### src/rtl/alu_sched_pkg.sv
// alu_sched_pkg: shared definitions for the round-robin ALU scheduler.
//   - opcode encodings OP_AND .. OP_MUL (1011-1111 are illegal)
//   - FSM state enum (IDLE / MUL / RESP)
//   - MUL_ITERS: number of Booth iterations for a 16-bit multiply
package alu_sched_pkg;

  localparam logic [3:0] OP_AND  = 4'b0000;
  localparam logic [3:0] OP_OR   = 4'b0001;
  localparam logic [3:0] OP_NAND = 4'b0010;
  localparam logic [3:0] OP_NOR  = 4'b0011;
  localparam logic [3:0] OP_XOR  = 4'b0100;
  localparam logic [3:0] OP_XNOR = 4'b0101;
  localparam logic [3:0] OP_LSL  = 4'b0110;
  localparam logic [3:0] OP_LSR  = 4'b0111;
  localparam logic [3:0] OP_ADD  = 4'b1000;
  localparam logic [3:0] OP_SUB  = 4'b1001;
  localparam logic [3:0] OP_MUL  = 4'b1010;

  localparam int MUL_ITERS = 16;

  typedef enum logic [1:0] {
    IDLE = 2'd0,
    MUL  = 2'd1,
    RESP = 2'd2
  } state_t;

endpackage

### src/rtl/booth_mul_seq.sv
// booth_mul_seq: sequential radix-2 Booth multiplier, signed x signed.
// One add/sub plus arithmetic right shift per clock, DATA_W iterations.
// Ports:
//   clk, rst   clock, asynchronous active-high reset
//   start      load operands, clear the iteration counter, begin
//   a          multiplicand (signed)
//   b          multiplier (signed)
//   done       high once the last iteration has completed (held until next start)
//   product    2*DATA_W signed product, valid while done is high
module booth_mul_seq #(
  parameter int DATA_W = 16
) (
  input  logic                clk,
  input  logic                rst,
  input  logic                start,
  input  logic [DATA_W-1:0]   a,
  input  logic [DATA_W-1:0]   b,
  output logic                done,
  output logic [2*DATA_W-1:0] product
);

  localparam int CNT_W = $clog2(DATA_W);
  localparam logic [CNT_W-1:0] CNT_LAST = CNT_W'(DATA_W - 1);

  // p_r = {A, Q, q_-1}: accumulator, multiplier, Booth history bit
  logic [2*DATA_W:0]  p_r;
  logic [DATA_W-1:0]  m_r;
  logic [CNT_W-1:0]   cnt_r;
  logic               busy_r;
  logic               done_r;

  logic [DATA_W:0]    acc_ext_s;
  logic [DATA_W:0]    m_ext_s;
  logic [DATA_W:0]    sum_s;

  // Booth step: the add/sub is one bit wider than A so that subtracting the
  // most negative multiplicand cannot overflow; that extra bit becomes the
  // sign shifted into A.
  always_comb begin
    acc_ext_s = {p_r[2*DATA_W], p_r[2*DATA_W:DATA_W+1]};
    m_ext_s   = {m_r[DATA_W-1], m_r};
    case (p_r[1:0])
      2'b01:   sum_s = acc_ext_s + m_ext_s;
      2'b10:   sum_s = acc_ext_s - m_ext_s;
      default: sum_s = acc_ext_s;
    endcase
  end

  // Product/multiplier register, iteration counter and completion flag
  always_ff @(posedge clk or posedge rst) begin
    if (rst) begin
      p_r    <= '0;
      m_r    <= '0;
      cnt_r  <= '0;
      busy_r <= 1'b0;
      done_r <= 1'b0;
    end else if (start) begin
      p_r    <= {{DATA_W{1'b0}}, b, 1'b0};
      m_r    <= a;
      cnt_r  <= '0;
      busy_r <= 1'b1;
      done_r <= 1'b0;
    end else if (busy_r) begin
      // arithmetic shift right of {sum, Q, q_-1}, dropping q_-1
      p_r <= {sum_s, p_r[DATA_W:1]};
      if (cnt_r == CNT_LAST) begin
        busy_r <= 1'b0;
        done_r <= 1'b1;
      end else begin
        cnt_r <= cnt_r + CNT_W'(1);
      end
    end
  end

  assign done    = done_r;
  assign product = p_r[2*DATA_W:1];

endmodule

### src/rtl/alu_rr_scheduler.sv
// alu_rr_scheduler: one ALU shared by two requesters with round-robin
// arbitration. Single-cycle logic/shift/add/sub ops respond the cycle after
// accept; MUL uses the sequential Booth multiplier (booth_mul_seq).
// Optional feature macro: ALU_OVF_FLAG_EN (signed ADD/SUB overflow flag;
// on overflow the result is forced to 0). Undefined: rsp_ovf is always 0.
// Ports:
//   clk, rst                       clock, asynchronous active-high reset
//   reqN_valid/ready               requester N handshake (ready only in IDLE)
//   reqN_op, reqN_a, reqN_b        opcode and operands, captured on accept
//   rsp_valid/rsp_ready            response handshake
//   rsp_id                         requester that issued the op
//   rsp_result                     2*DATA_W result (16-bit ops sign-extended)
//   rsp_err                        illegal opcode
//   rsp_ovf                        signed ADD/SUB overflow (optional feature)
module alu_rr_scheduler
  import alu_sched_pkg::*;
#(
  parameter int DATA_W        = 16,
  parameter int RR_RESET_PRIO = 0
) (
  input  logic                clk,
  input  logic                rst,
  input  logic                req0_valid,
  output logic                req0_ready,
  input  logic [3:0]          req0_op,
  input  logic [DATA_W-1:0]   req0_a,
  input  logic [DATA_W-1:0]   req0_b,
  input  logic                req1_valid,
  output logic                req1_ready,
  input  logic [3:0]          req1_op,
  input  logic [DATA_W-1:0]   req1_a,
  input  logic [DATA_W-1:0]   req1_b,
  output logic                rsp_valid,
  input  logic                rsp_ready,
  output logic                rsp_id,
  output logic [2*DATA_W-1:0] rsp_result,
  output logic                rsp_err,
  output logic                rsp_ovf
);

  // last_grant resets to the requester that should lose the first tie
  localparam logic GRANT_RST = (RR_RESET_PRIO == 0) ? 1'b1 : 1'b0;
  localparam logic [DATA_W-1:0] SHIFT_LIM = DATA_W[DATA_W-1:0];

  state_t                state_r;
  state_t                state_nxt_s;
  logic                  last_grant_r;

  logic                  grant0_s;
  logic                  grant1_s;
  logic                  accept_s;
  logic                  sel_id_s;
  logic [3:0]            sel_op_s;
  logic [DATA_W-1:0]     sel_a_s;
  logic [DATA_W-1:0]     sel_b_s;
  logic                  sel_mul_s;

  logic [DATA_W-1:0]     b_eff_s;
  logic                  carry_in_s;
  logic [DATA_W-1:0]     sum_s;
  logic [DATA_W-1:0]     alu_res_s;
  logic [2*DATA_W-1:0]   alu_result_s;
  logic                  alu_err_s;
  logic                  alu_ovf_s;

  logic                  mul_start_s;
  logic                  mul_done_s;
  logic [2*DATA_W-1:0]   mul_product_s;

  logic                  rsp_valid_r;
  logic                  rsp_id_r;
  logic [2*DATA_W-1:0]   rsp_result_r;
  logic                  rsp_err_r;
  logic                  rsp_ovf_r;

  // Ready is a combinational function of valid so a lone requester is taken
  // in the same cycle; the last_grant term makes the two grants exclusive.
  assign grant0_s   = (state_r == IDLE) & req0_valid & (~req1_valid | last_grant_r);
  assign grant1_s   = (state_r == IDLE) & req1_valid & (~req0_valid | ~last_grant_r);
  assign req0_ready = grant0_s;
  assign req1_ready = grant1_s;
  assign accept_s   = grant0_s | grant1_s;

  // Operand/opcode mux for the granted requester
  always_comb begin
    if (grant1_s) begin
      sel_id_s = 1'b1;
      sel_op_s = req1_op;
      sel_a_s  = req1_a;
      sel_b_s  = req1_b;
    end else begin
      sel_id_s = 1'b0;
      sel_op_s = req0_op;
      sel_a_s  = req0_a;
      sel_b_s  = req0_b;
    end
  end

  assign sel_mul_s   = (sel_op_s == OP_MUL);
  assign mul_start_s = accept_s & sel_mul_s;

  // Single-cycle ALU; SUB reuses the adder as a + ~b + 1
  always_comb begin
    alu_res_s = '0;
    alu_err_s = 1'b0;
    alu_ovf_s = 1'b0;
    if (sel_op_s == OP_SUB) begin
      b_eff_s    = ~sel_b_s;
      carry_in_s = 1'b1;
    end else begin
      b_eff_s    = sel_b_s;
      carry_in_s = 1'b0;
    end
    sum_s = sel_a_s + b_eff_s + {{(DATA_W-1){1'b0}}, carry_in_s};
    case (sel_op_s)
      OP_AND:  alu_res_s = sel_a_s & sel_b_s;
      OP_OR:   alu_res_s = sel_a_s | sel_b_s;
      OP_NAND: alu_res_s = ~(sel_a_s & sel_b_s);
      OP_NOR:  alu_res_s = ~(sel_a_s | sel_b_s);
      OP_XOR:  alu_res_s = sel_a_s ^ sel_b_s;
      OP_XNOR: alu_res_s = ~(sel_a_s ^ sel_b_s);
      OP_LSL: begin
        if (sel_b_s >= SHIFT_LIM) begin
          alu_res_s = '0;
        end else begin
          alu_res_s = sel_a_s << sel_b_s;
        end
      end
      OP_LSR: begin
        if (sel_b_s >= SHIFT_LIM) begin
          alu_res_s = '0;
        end else begin
          alu_res_s = sel_a_s >> sel_b_s;
        end
      end
      OP_ADD, OP_SUB: begin
        alu_res_s = sum_s;
`ifdef ALU_OVF_FLAG_EN
        // operands of equal sign producing a sum of the other sign
        if ((sel_a_s[DATA_W-1] == b_eff_s[DATA_W-1]) &&
            (sum_s[DATA_W-1] != sel_a_s[DATA_W-1])) begin
          alu_ovf_s = 1'b1;
          alu_res_s = '0;
        end else begin
          alu_ovf_s = 1'b0;
        end
`endif
      end
      OP_MUL:  alu_res_s = '0;
      default: begin
        alu_err_s = 1'b1;
        alu_res_s = '0;
      end
    endcase
    alu_result_s = {{DATA_W{alu_res_s[DATA_W-1]}}, alu_res_s};
  end

  booth_mul_seq #(
    .DATA_W (DATA_W)
  ) u_mul (
    .clk     (clk),
    .rst     (rst),
    .start   (mul_start_s),
    .a       (sel_a_s),
    .b       (sel_b_s),
    .done    (mul_done_s),
    .product (mul_product_s)
  );

  // FSM state register
  always_ff @(posedge clk or posedge rst) begin
    if (rst) begin
      state_r <= IDLE;
    end else begin
      state_r <= state_nxt_s;
    end
  end

  // FSM next-state logic
  always_comb begin
    state_nxt_s = state_r;
    case (state_r)
      IDLE: begin
        if (accept_s) begin
          if (sel_mul_s) begin
            state_nxt_s = MUL;
          end else begin
            state_nxt_s = RESP;
          end
        end else begin
          state_nxt_s = IDLE;
        end
      end
      MUL: begin
        if (mul_done_s) begin
          state_nxt_s = RESP;
        end else begin
          state_nxt_s = MUL;
        end
      end
      RESP: begin
        if (rsp_valid_r && rsp_ready) begin
          state_nxt_s = IDLE;
        end else begin
          state_nxt_s = RESP;
        end
      end
      default: state_nxt_s = IDLE;
    endcase
  end

  // Round-robin pointer: remembers the requester served most recently
  always_ff @(posedge clk or posedge rst) begin
    if (rst) begin
      last_grant_r <= GRANT_RST;
    end else if (accept_s) begin
      last_grant_r <= sel_id_s;
    end
  end

  // Response registers: loaded on single-cycle accept or MUL completion,
  // frozen while waiting for the consumer
  always_ff @(posedge clk or posedge rst) begin
    if (rst) begin
      rsp_valid_r  <= 1'b0;
      rsp_id_r     <= 1'b0;
      rsp_result_r <= '0;
      rsp_err_r    <= 1'b0;
      rsp_ovf_r    <= 1'b0;
    end else if ((state_r == IDLE) && accept_s) begin
      rsp_id_r <= sel_id_s;
      if (!sel_mul_s) begin
        rsp_valid_r  <= 1'b1;
        rsp_result_r <= alu_result_s;
        rsp_err_r    <= alu_err_s;
        rsp_ovf_r    <= alu_ovf_s;
      end
    end else if ((state_r == MUL) && mul_done_s) begin
      rsp_valid_r  <= 1'b1;
      rsp_result_r <= mul_product_s;
      rsp_err_r    <= 1'b0;
      rsp_ovf_r    <= 1'b0;
    end else if (rsp_valid_r && rsp_ready) begin
      rsp_valid_r <= 1'b0;
    end
  end

  assign rsp_valid  = rsp_valid_r;
  assign rsp_id     = rsp_id_r;
  assign rsp_result = rsp_result_r;
  assign rsp_err    = rsp_err_r;
  assign rsp_ovf    = rsp_ovf_r;

endmodule
### config.mk
export PLATFORM = ihp-sg13g2
export DESIGN_NAME = alu_rr_scheduler
export DESIGN_NICKNAME = d
export VERILOG_FILES = /design/src/rtl/alu_sched_pkg.sv /design/src/rtl/booth_mul_seq.sv /design/src/rtl/alu_rr_scheduler.sv
export SDC_FILE = /design/constraint.sdc
export NUM_CORES = 1
export LEC_CHECK = 0
export BUFFER_PORTS_ARGS = -buffer_cell sg13g2_buf_2
export CAP_MARGIN = 30
export CORE_ASPECT_RATIO = 1.4
export CORE_MARGIN = 20
export CORE_UTILIZATION = 55
export CTS_CLUSTER_SIZE = 8
export DETAILED_ROUTE_END_ITERATION = 16
export GPL_ROUTABILITY_DRIVEN = 0
export PLACE_DENSITY = 0.9
export SLEW_MARGIN = 5
export SYNTH_ARGS = -nofsm -noshare
export SYNTH_HDL_FRONTEND = slang
export SYNTH_SLANG_ARGS = --single-unit
### constraint.sdc
create_clock -name clk -period 2.82 [get_ports clk]
set_input_delay 0.141 -clock clk [delete_from_list [all_inputs] [get_ports clk]]
set_output_delay 0.141 -clock clk [all_outputs]
set_load 0.01 [all_outputs]
==> results of run 1 <==
## per-layer routing
| metal | wire [um] | part of all wire [%] | GRT usage (%) |
|---|---|---|---|
| Metal2 | 22020 | 45 | 33.21 |
| Metal3 | 18770 | 38 | 17.35 |
| Metal4 | 7831 | 16 | 2.669 |
| Metal5 | 215 | 0.44 | 0 |
## state kept, by name (all words and copies together) (netlist names)
signal	count
u_mul.done	1
rsp_err	1
u_mul.busy_r	1
last_grant_r	1
u_mul.cnt_r	4
u_mul.m_r	16
rsp_id	1
rsp_result	32
state_r	2
rsp_valid	1
u_mul.p_r	33
## worst max-delay path, stage by stage, from the launching register on
cell and delay [ps]:
dfrbpq_1 180, nand2b_1 70, nand3_1 80, buf_4 100
buf_8 80, mux2_1 150, a221oi_1 110, nor4_2 170
and4_2 340, nor4_2 90, nor4_2 210, a22oi_1 150
or3_1 210, a221oi_1 210, or4_1 150, a21o_2 160
buf_2 120, a22oi_1 70
## power by group
part | internal (W) | switching [W]
Combinational | 0.00222 | 0.00291
Clock | 0.000851 | 0.000398
Sequential | 0.00264 | 0.000358
Total | 0.00570 | 0.00367
## area by class of cell
type | count | share of cell area [%]
tie | 1 | 0.03466
sequential | 93 | 21.76
inverter | 40 | 1.066
multi-input combinational | 1102 | 57.78
clock buffer | 17 | 3.579
clock inverter | 3 | 0.07799
timing repair buffer | 389 | 15.70
## cells in the final DEF, fill, tap and decap left out, types with 3 or more instances in the layout
master / instances
inv_1: 42
and4_1: 5
nand3_1: 40
buf_1: 233
dfrbpq_1: 93
xnor2_1: 100
nor4_1: 17
or2_1: 15
buf_4: 4
and3_1: 8
buf_8: 12
a21oi_1: 116
a21o_1: 34
and2_1: 27
a221oi_1: 51
or3_1: 8
buf_16: 16
mux2_1: 61
nand2b_1: 23
nor2b_1: 27
buf_2: 141
nand2_1: 137
mux4_1: 16
xor2_1: 18
o21ai_1: 152
a22oi_1: 42
nand3b_1: 5
nor3_2: 3
nor4_2: 13
nor2_2: 3
or4_1: 4
nor3_1: 35
nand4_1: 18
nor2_1: 117
## cell families (layout without fill, tap and decap cells)
kind of cell              Yosys count  in the layout  synth area share, %
AOI/OAI and AO/OA                 399            399                22.81
xor gates and xnor gates          118            118                9.522
buffers and inverters             194            449                8.211
DFF                                93             93                25.33
muxes                              78             78                9.643
other                               1              1              0.04035
and+or+nand+nor                   507            507                24.45
## metrics by stage
| step | setup WS (ps) | cell area (um2) | utilization, % | cells | power [W] |
|---|---|---|---|---|---|
| after floorplan | 93.41 | 17990 | - | 1390 | 0.006438 |
| after global placement | 21.65 | 19840 | 62.50 | 1605 | 0.007590 |
| after detailed placement | -132.0 | 19840 | 62.50 | 1605 | 0.007797 |
| after CTS | 4.053 | 20630 | 65.00 | 1626 | 0.009119 |
| after global routing | -93.88 | 20940 | 65.98 | 1645 | 0.009925 |
| final | 18.13 | 20940 | 65.98 | 1645 | 0.009372 |
## synthesized netlist by cell type
master,instances,area [um2]
nand2b_1,23,208.7
nand4_1,18,196.0
and4_1,6,87.09
dfrbpq_1,93,4556
nand2_1,137,994.3
inv_1,39,212.3
mux2_1,62,1125
a21oi_1,118,1070
xor2_1,18,261.3
nand3b_1,5,63.50
nor2b_1,28,254.0
a22oi_1,42,455.6
buf_4,3,43.55
a221oi_1,51,740.3
a21o_1,36,457.2
nor2_1,118,856.4
nand3_1,40,362.9
nor2_2,2,21.77
or4_1,4,58.06
nor4_2,3,65.32
or2_1,15,136.1
xnor2_1,100,1452
and3_1,8,101.6
or3_1,8,101.6
nor3_2,1,16.33
buf_1,128,929.0
nor3_1,37,335.7
inv_4,1,10.89
mux4_1,16,609.6
buf_2,18,163.3
tielo,1,7.258
o21ai_1,152,1379
buf_8,5,117.9
and2_1,27,244.9
nor4_1,27,293.9
## repair_timing
item	4_1_cts	5_1_grt
endpoints found under the setup margin	23	33
resized for setup	1	30
hold endpoints to repair	0	0
setup buffers	1	19
pin swaps	1	40
## worst max path at each step
stage,startpoint,to,cells past startpoint
5_1_grt,last_grant_r,rsp_result[25],19
6_report,last_grant_r,rsp_result[30],17
3_3_place_gp,state_r[0],rsp_result[17],16
3_5_place_dp,state_r[0],rsp_result[29],18
2_1_floorplan,state_r[0],rsp_result[15],20
4_1_cts,last_grant_r,rsp_result[20],17
==> results.cfg, run 1 <==
[power]
p_per_area_nw_per_um2 = 447.6
ir_worst_vdd_v = 0.009518
p_leak_nw = 813.6

[timing]
max_slew_margin_pct = 78.89
hold_viol_final = 0
maxClockFrequency_mhz = 356.9
whs_ps = 123.2
tightest_slew_ps = 529.3
drv_fanout = 1
grt_setup_unrepaired = yes
drv_slew = 0
tns_ps = 0
setup_viol = 0
finalClockSkew_ps = 5.172
fin_crit_sh_pct = 99.36
fin_crit_ps = 2802

[floorplanning]
die_x_um = 192.9
nWellTaps = 0
die_h_um = 254.0
pin_count = 115
fp.dieArea_um2 = 48980
design.core.area_um2 = 31730
initial_core_util_pct = 56.69
num_rows = 55

[layout]
area_delta_synth_final_pct = 16.39
diodes = 0
seq_area_um2 = 4556
n_fill_cell = 1564
nets = 1721
drive_gt1_share_pct = 12.16
multi_input_area_um2 = 12100

[critical_path]
start_kind = flip-flop
cp_data_required_time_ps = 2990
reg2reg_depth = 17
cp_max_fo = 8
reg2reg_slack_ps = 20
timing.setup.critical_path_class = reg -> reg
cp.arrival_ps = 2970
timing.rr.end = rsp_result[30]
worst_setup_path_end_kind = flip-flop
r2r-start = last_grant_r

[clocking]
cts_tree = built
cts_buffer_depth = 2
hold_buffers = 0
clk_latency_ps = 300
clk_pin_slew_worst_paths_ps = 30
cts_root_buf = buf_8
cts_sinks = 93
htreeDepth = 4
cts_buffers = 17

[synthesis]
synth.distinct_cells = 35
synth_nets = 1467
syn_inst = 1390
synth_area_per_cell_um2 = 12.94
synth_warnings = 1
syn_area_um2 = 17990
yosysSeqAreaShare_pct = 25.33
synth_seq_cells = 93

[detailed_routing]
routed_wl_um = 48840
firstDrtPassIters = 5
drt_iter0_drc = 1365
ant_nets = 0
viasPerCell = 7.353
vias = 12096
avgRoutedWirePerCell_um = 29.69
route.detailed.drc = 0

[placement]
dp_hpwl_um = 39400
numPortBuffers = 113

[min_path]
min_path_cells = 4
min_from = rsp_ready
holdPathEnd = rsp_valid
worstHoldPathType = in -> reg

[job]
drv_cap = 0

[grt]
grt_overflow = 0
grt_pass1_wl_um = 73010
grt_max_degree = 17
antenna_found_initial = 0
track_usage_pct = 12.84
grt_pass1_vias = 10718

[status]
violations = max-fanout violations
outcome = finished with violations
No activity file was read; power rests on OpenSTA's default activity.
==> run 2: changes to the inputs <==
--- a/config.mk
+++ b/config.mk
@@ -9,11 +9,11 @@
 export CAP_MARGIN = 30
 export CORE_ASPECT_RATIO = 1.4
 export CORE_MARGIN = 20
-export CORE_UTILIZATION = 55
+export CORE_UTILIZATION = 40
 export CTS_CLUSTER_SIZE = 8
 export DETAILED_ROUTE_END_ITERATION = 16
 export GPL_ROUTABILITY_DRIVEN = 0
-export PLACE_DENSITY = 0.9
+export PLACE_DENSITY = 0.72
 export SLEW_MARGIN = 5
 export SYNTH_ARGS = -nofsm -noshare
 export SYNTH_HDL_FRONTEND = slang
==> results.cfg, run 2 (synthesized netlist as in run 1, its figures left out) <==
[timing]
tns_ps = -139.2
finalClockSkew_ps = 6.621
tightest_slew_ps = 502.5
drv_fanout = 1
worst_slack_ps = -25.50
maxClockFrequency_mhz = 351.4
fin_crit_sh_pct = 100.9
whs_ps = 136.9
grt_setup_unrepaired = yes
max_slew_margin_pct = 79.96
hold_viol_final = 0
setup_viol = 12
fin_crit_ps = 2846
drv_slew = 0

[placement]
dp_hpwl_um = 39890
place_area_um2 = 20320
numPortBuffers = 113

[floorplanning]
initial_core_util_pct = 40.90
fp.dieArea_um2 = 63780
nWellTaps = 0
design.core.area_um2 = 43990
die_x_um = 219.2
pin_count = 115
num_rows = 65
die_h_um = 290.9

[critical_path]
crit_start = state_r[1]
worst_setup_path_end_kind = flip-flop
cp.arrival_ps = 3010
reg2reg_depth = 19
timing.setup.critical_path_class = reg -> reg
cp_data_required_time_ps = 2980
timing.rr.end = rsp_result[21]
reg2reg_slack_ps = -30
cp_max_fo = 8
start_kind = flip-flop
endpoint = rsp_result[21]
r2r-start = state_r[1]

[job]
drv_cap = 0

[power]
p_sw_share_pct = 38.35
p_leak_nw = 1518
seqPwrFrac_pct = 31.9
total_power_w = 0.009301
power.internal_w = 0.005733
p_per_area_nw_per_um2 = 431.9
pwr-share-comb_pct = 54.7
ir_worst_vdd_v = 0.006097
power.share.clock_pct = 13.3
power.switching_w = 0.003567

[detailed_routing]
drt_iter0_drc = 886
vias = 11471
route.detailed.drc = 0
routed_wl_um = 48040
avgRoutedWirePerCell_um = 28.24
ant_nets = 0
firstDrtPassIters = 5
viasPerCell = 6.744

[grt]
antenna_found_initial = 0
grt_pass1_wl_um = 72110
grt_overflow = 0
grt_max_degree = 17
grt_pass1_vias = 10634
track_usage_pct = 9.719

[status]
violations = max-fanout violations, negative setup slack
outcome = finished with violations

[layout]
largest_reg_flops = 33
final_util_pct = 48.96
top_register = u_mul.p_r
area_delta_synth_final_pct = 19.72
diodes = 0
nets = 1777
final_cell_area_um2 = 21540
mostFrequentLayoutCells = 281 x buf_1, 152 x o21ai_1, 145 x buf_2
layout_commonest_cell = buf_1
drive_gt1_share_pct = 13.17

[clocking]
cts_tree = built
cts_buffers = 17
hold_buffers = 0
cts_buffer_depth = 2
cts_root_buf = buf_8
clk_latency_ps = 300
clk_pin_slew_worst_paths_ps = 30
htreeDepth = 4
cts_sinks = 93

[min_path]
worstHoldPathType = in -> reg
## run 2: cell types whose count changed in the layout (fill, tap and decap cells not counted), moves of 4 or more
cell | previous run | this run
buf_2 | 141 | 145
a21oi_1 | 116 | 110
buf_4 | 4 | 8
buf_1 | 233 | 281
a21oi_2 | 2 | 8
## run 2: repair_timing
item                       in CTS  in global routing
setup endpoints to repair      20                 36
setup buffers                   4                 10
pin swaps                      10                 40
gates cloned                    0                  0
resized for setup              18                 38
## run 2: final cells by class
cell class                      instances  area [um2]
Clock buffer                           17       749.3
Tie cell                                1       7.258
Multi-Input combinational cell       1102       12180
Sequential cell                        93        4561
Inverter                               40       230.4
Clock inverter                          3       16.33
Timing Repair Buffer                  445        3796
Fill cell                            2660       22450
## run 2: power groups by stage
stage	clock network, W	registers [W]	logic [W]
finish	0.00124	0.00297	0.00509
global route	0.00131	0.00303	0.00557
CTS	0.00126	0.00297	0.00491
detailed placement	0	0.00298	0.00484
global placement	0	0.00297	0.00472
floorplan	0	0.00286	0.00358
## run 2: metrics by stage
step           worst slack, ps  std cells
3_5_place_dp            -97.02       1667
5_1_grt                 -107.3       1701
4_1_cts                  3.302       1691
6_report                -25.50       1701
3_3_place_gp            -13.63       1667
2_1_floorplan            93.41       1390
## run 2: how the worst min path moves through the flow
stage	startpoint	endpoint	slack, ps	cells past startpoint
floorplan	u_mul.done	state_r[0]	270	1
global placement	rsp_result[11]	rsp_result[11]	280	2
detailed placement	rsp_result[26]	rsp_result[26]	290	2
CTS	rsp_ready	rsp_valid	110	4
global route	rsp_ready	rsp_valid	110	4
finish	rsp_ready	rsp_valid	140	4
## run 2: critical path, stage by stage, from the launching register on
cell	delay (ps)
dfrbpq_2	180
nor2_2	60
nand3_1	120
buf_8	120
buf_16	70
mux2_1	150
a221oi_1	120
or4_1	250
o21ai_1	140
buf_4	160
nor4_2	50
nor4_2	200
a22oi_1	140
or3_1	190
a221oi_1	190
o21ai_1	110
a21o_2	190
buf_8	100
buf_16	80
a22oi_1	80
## run 2: layer usage
metal | up-vias | wire, um | GRT usage [%]
Metal4 | 10 | 5479 | 1.367
Metal1 | 5606 | - | -
Metal3 | 617 | 19680 | 13.95
Metal2 | 5238 | 22810 | 24.91
Metal5 | - | 74 | 0
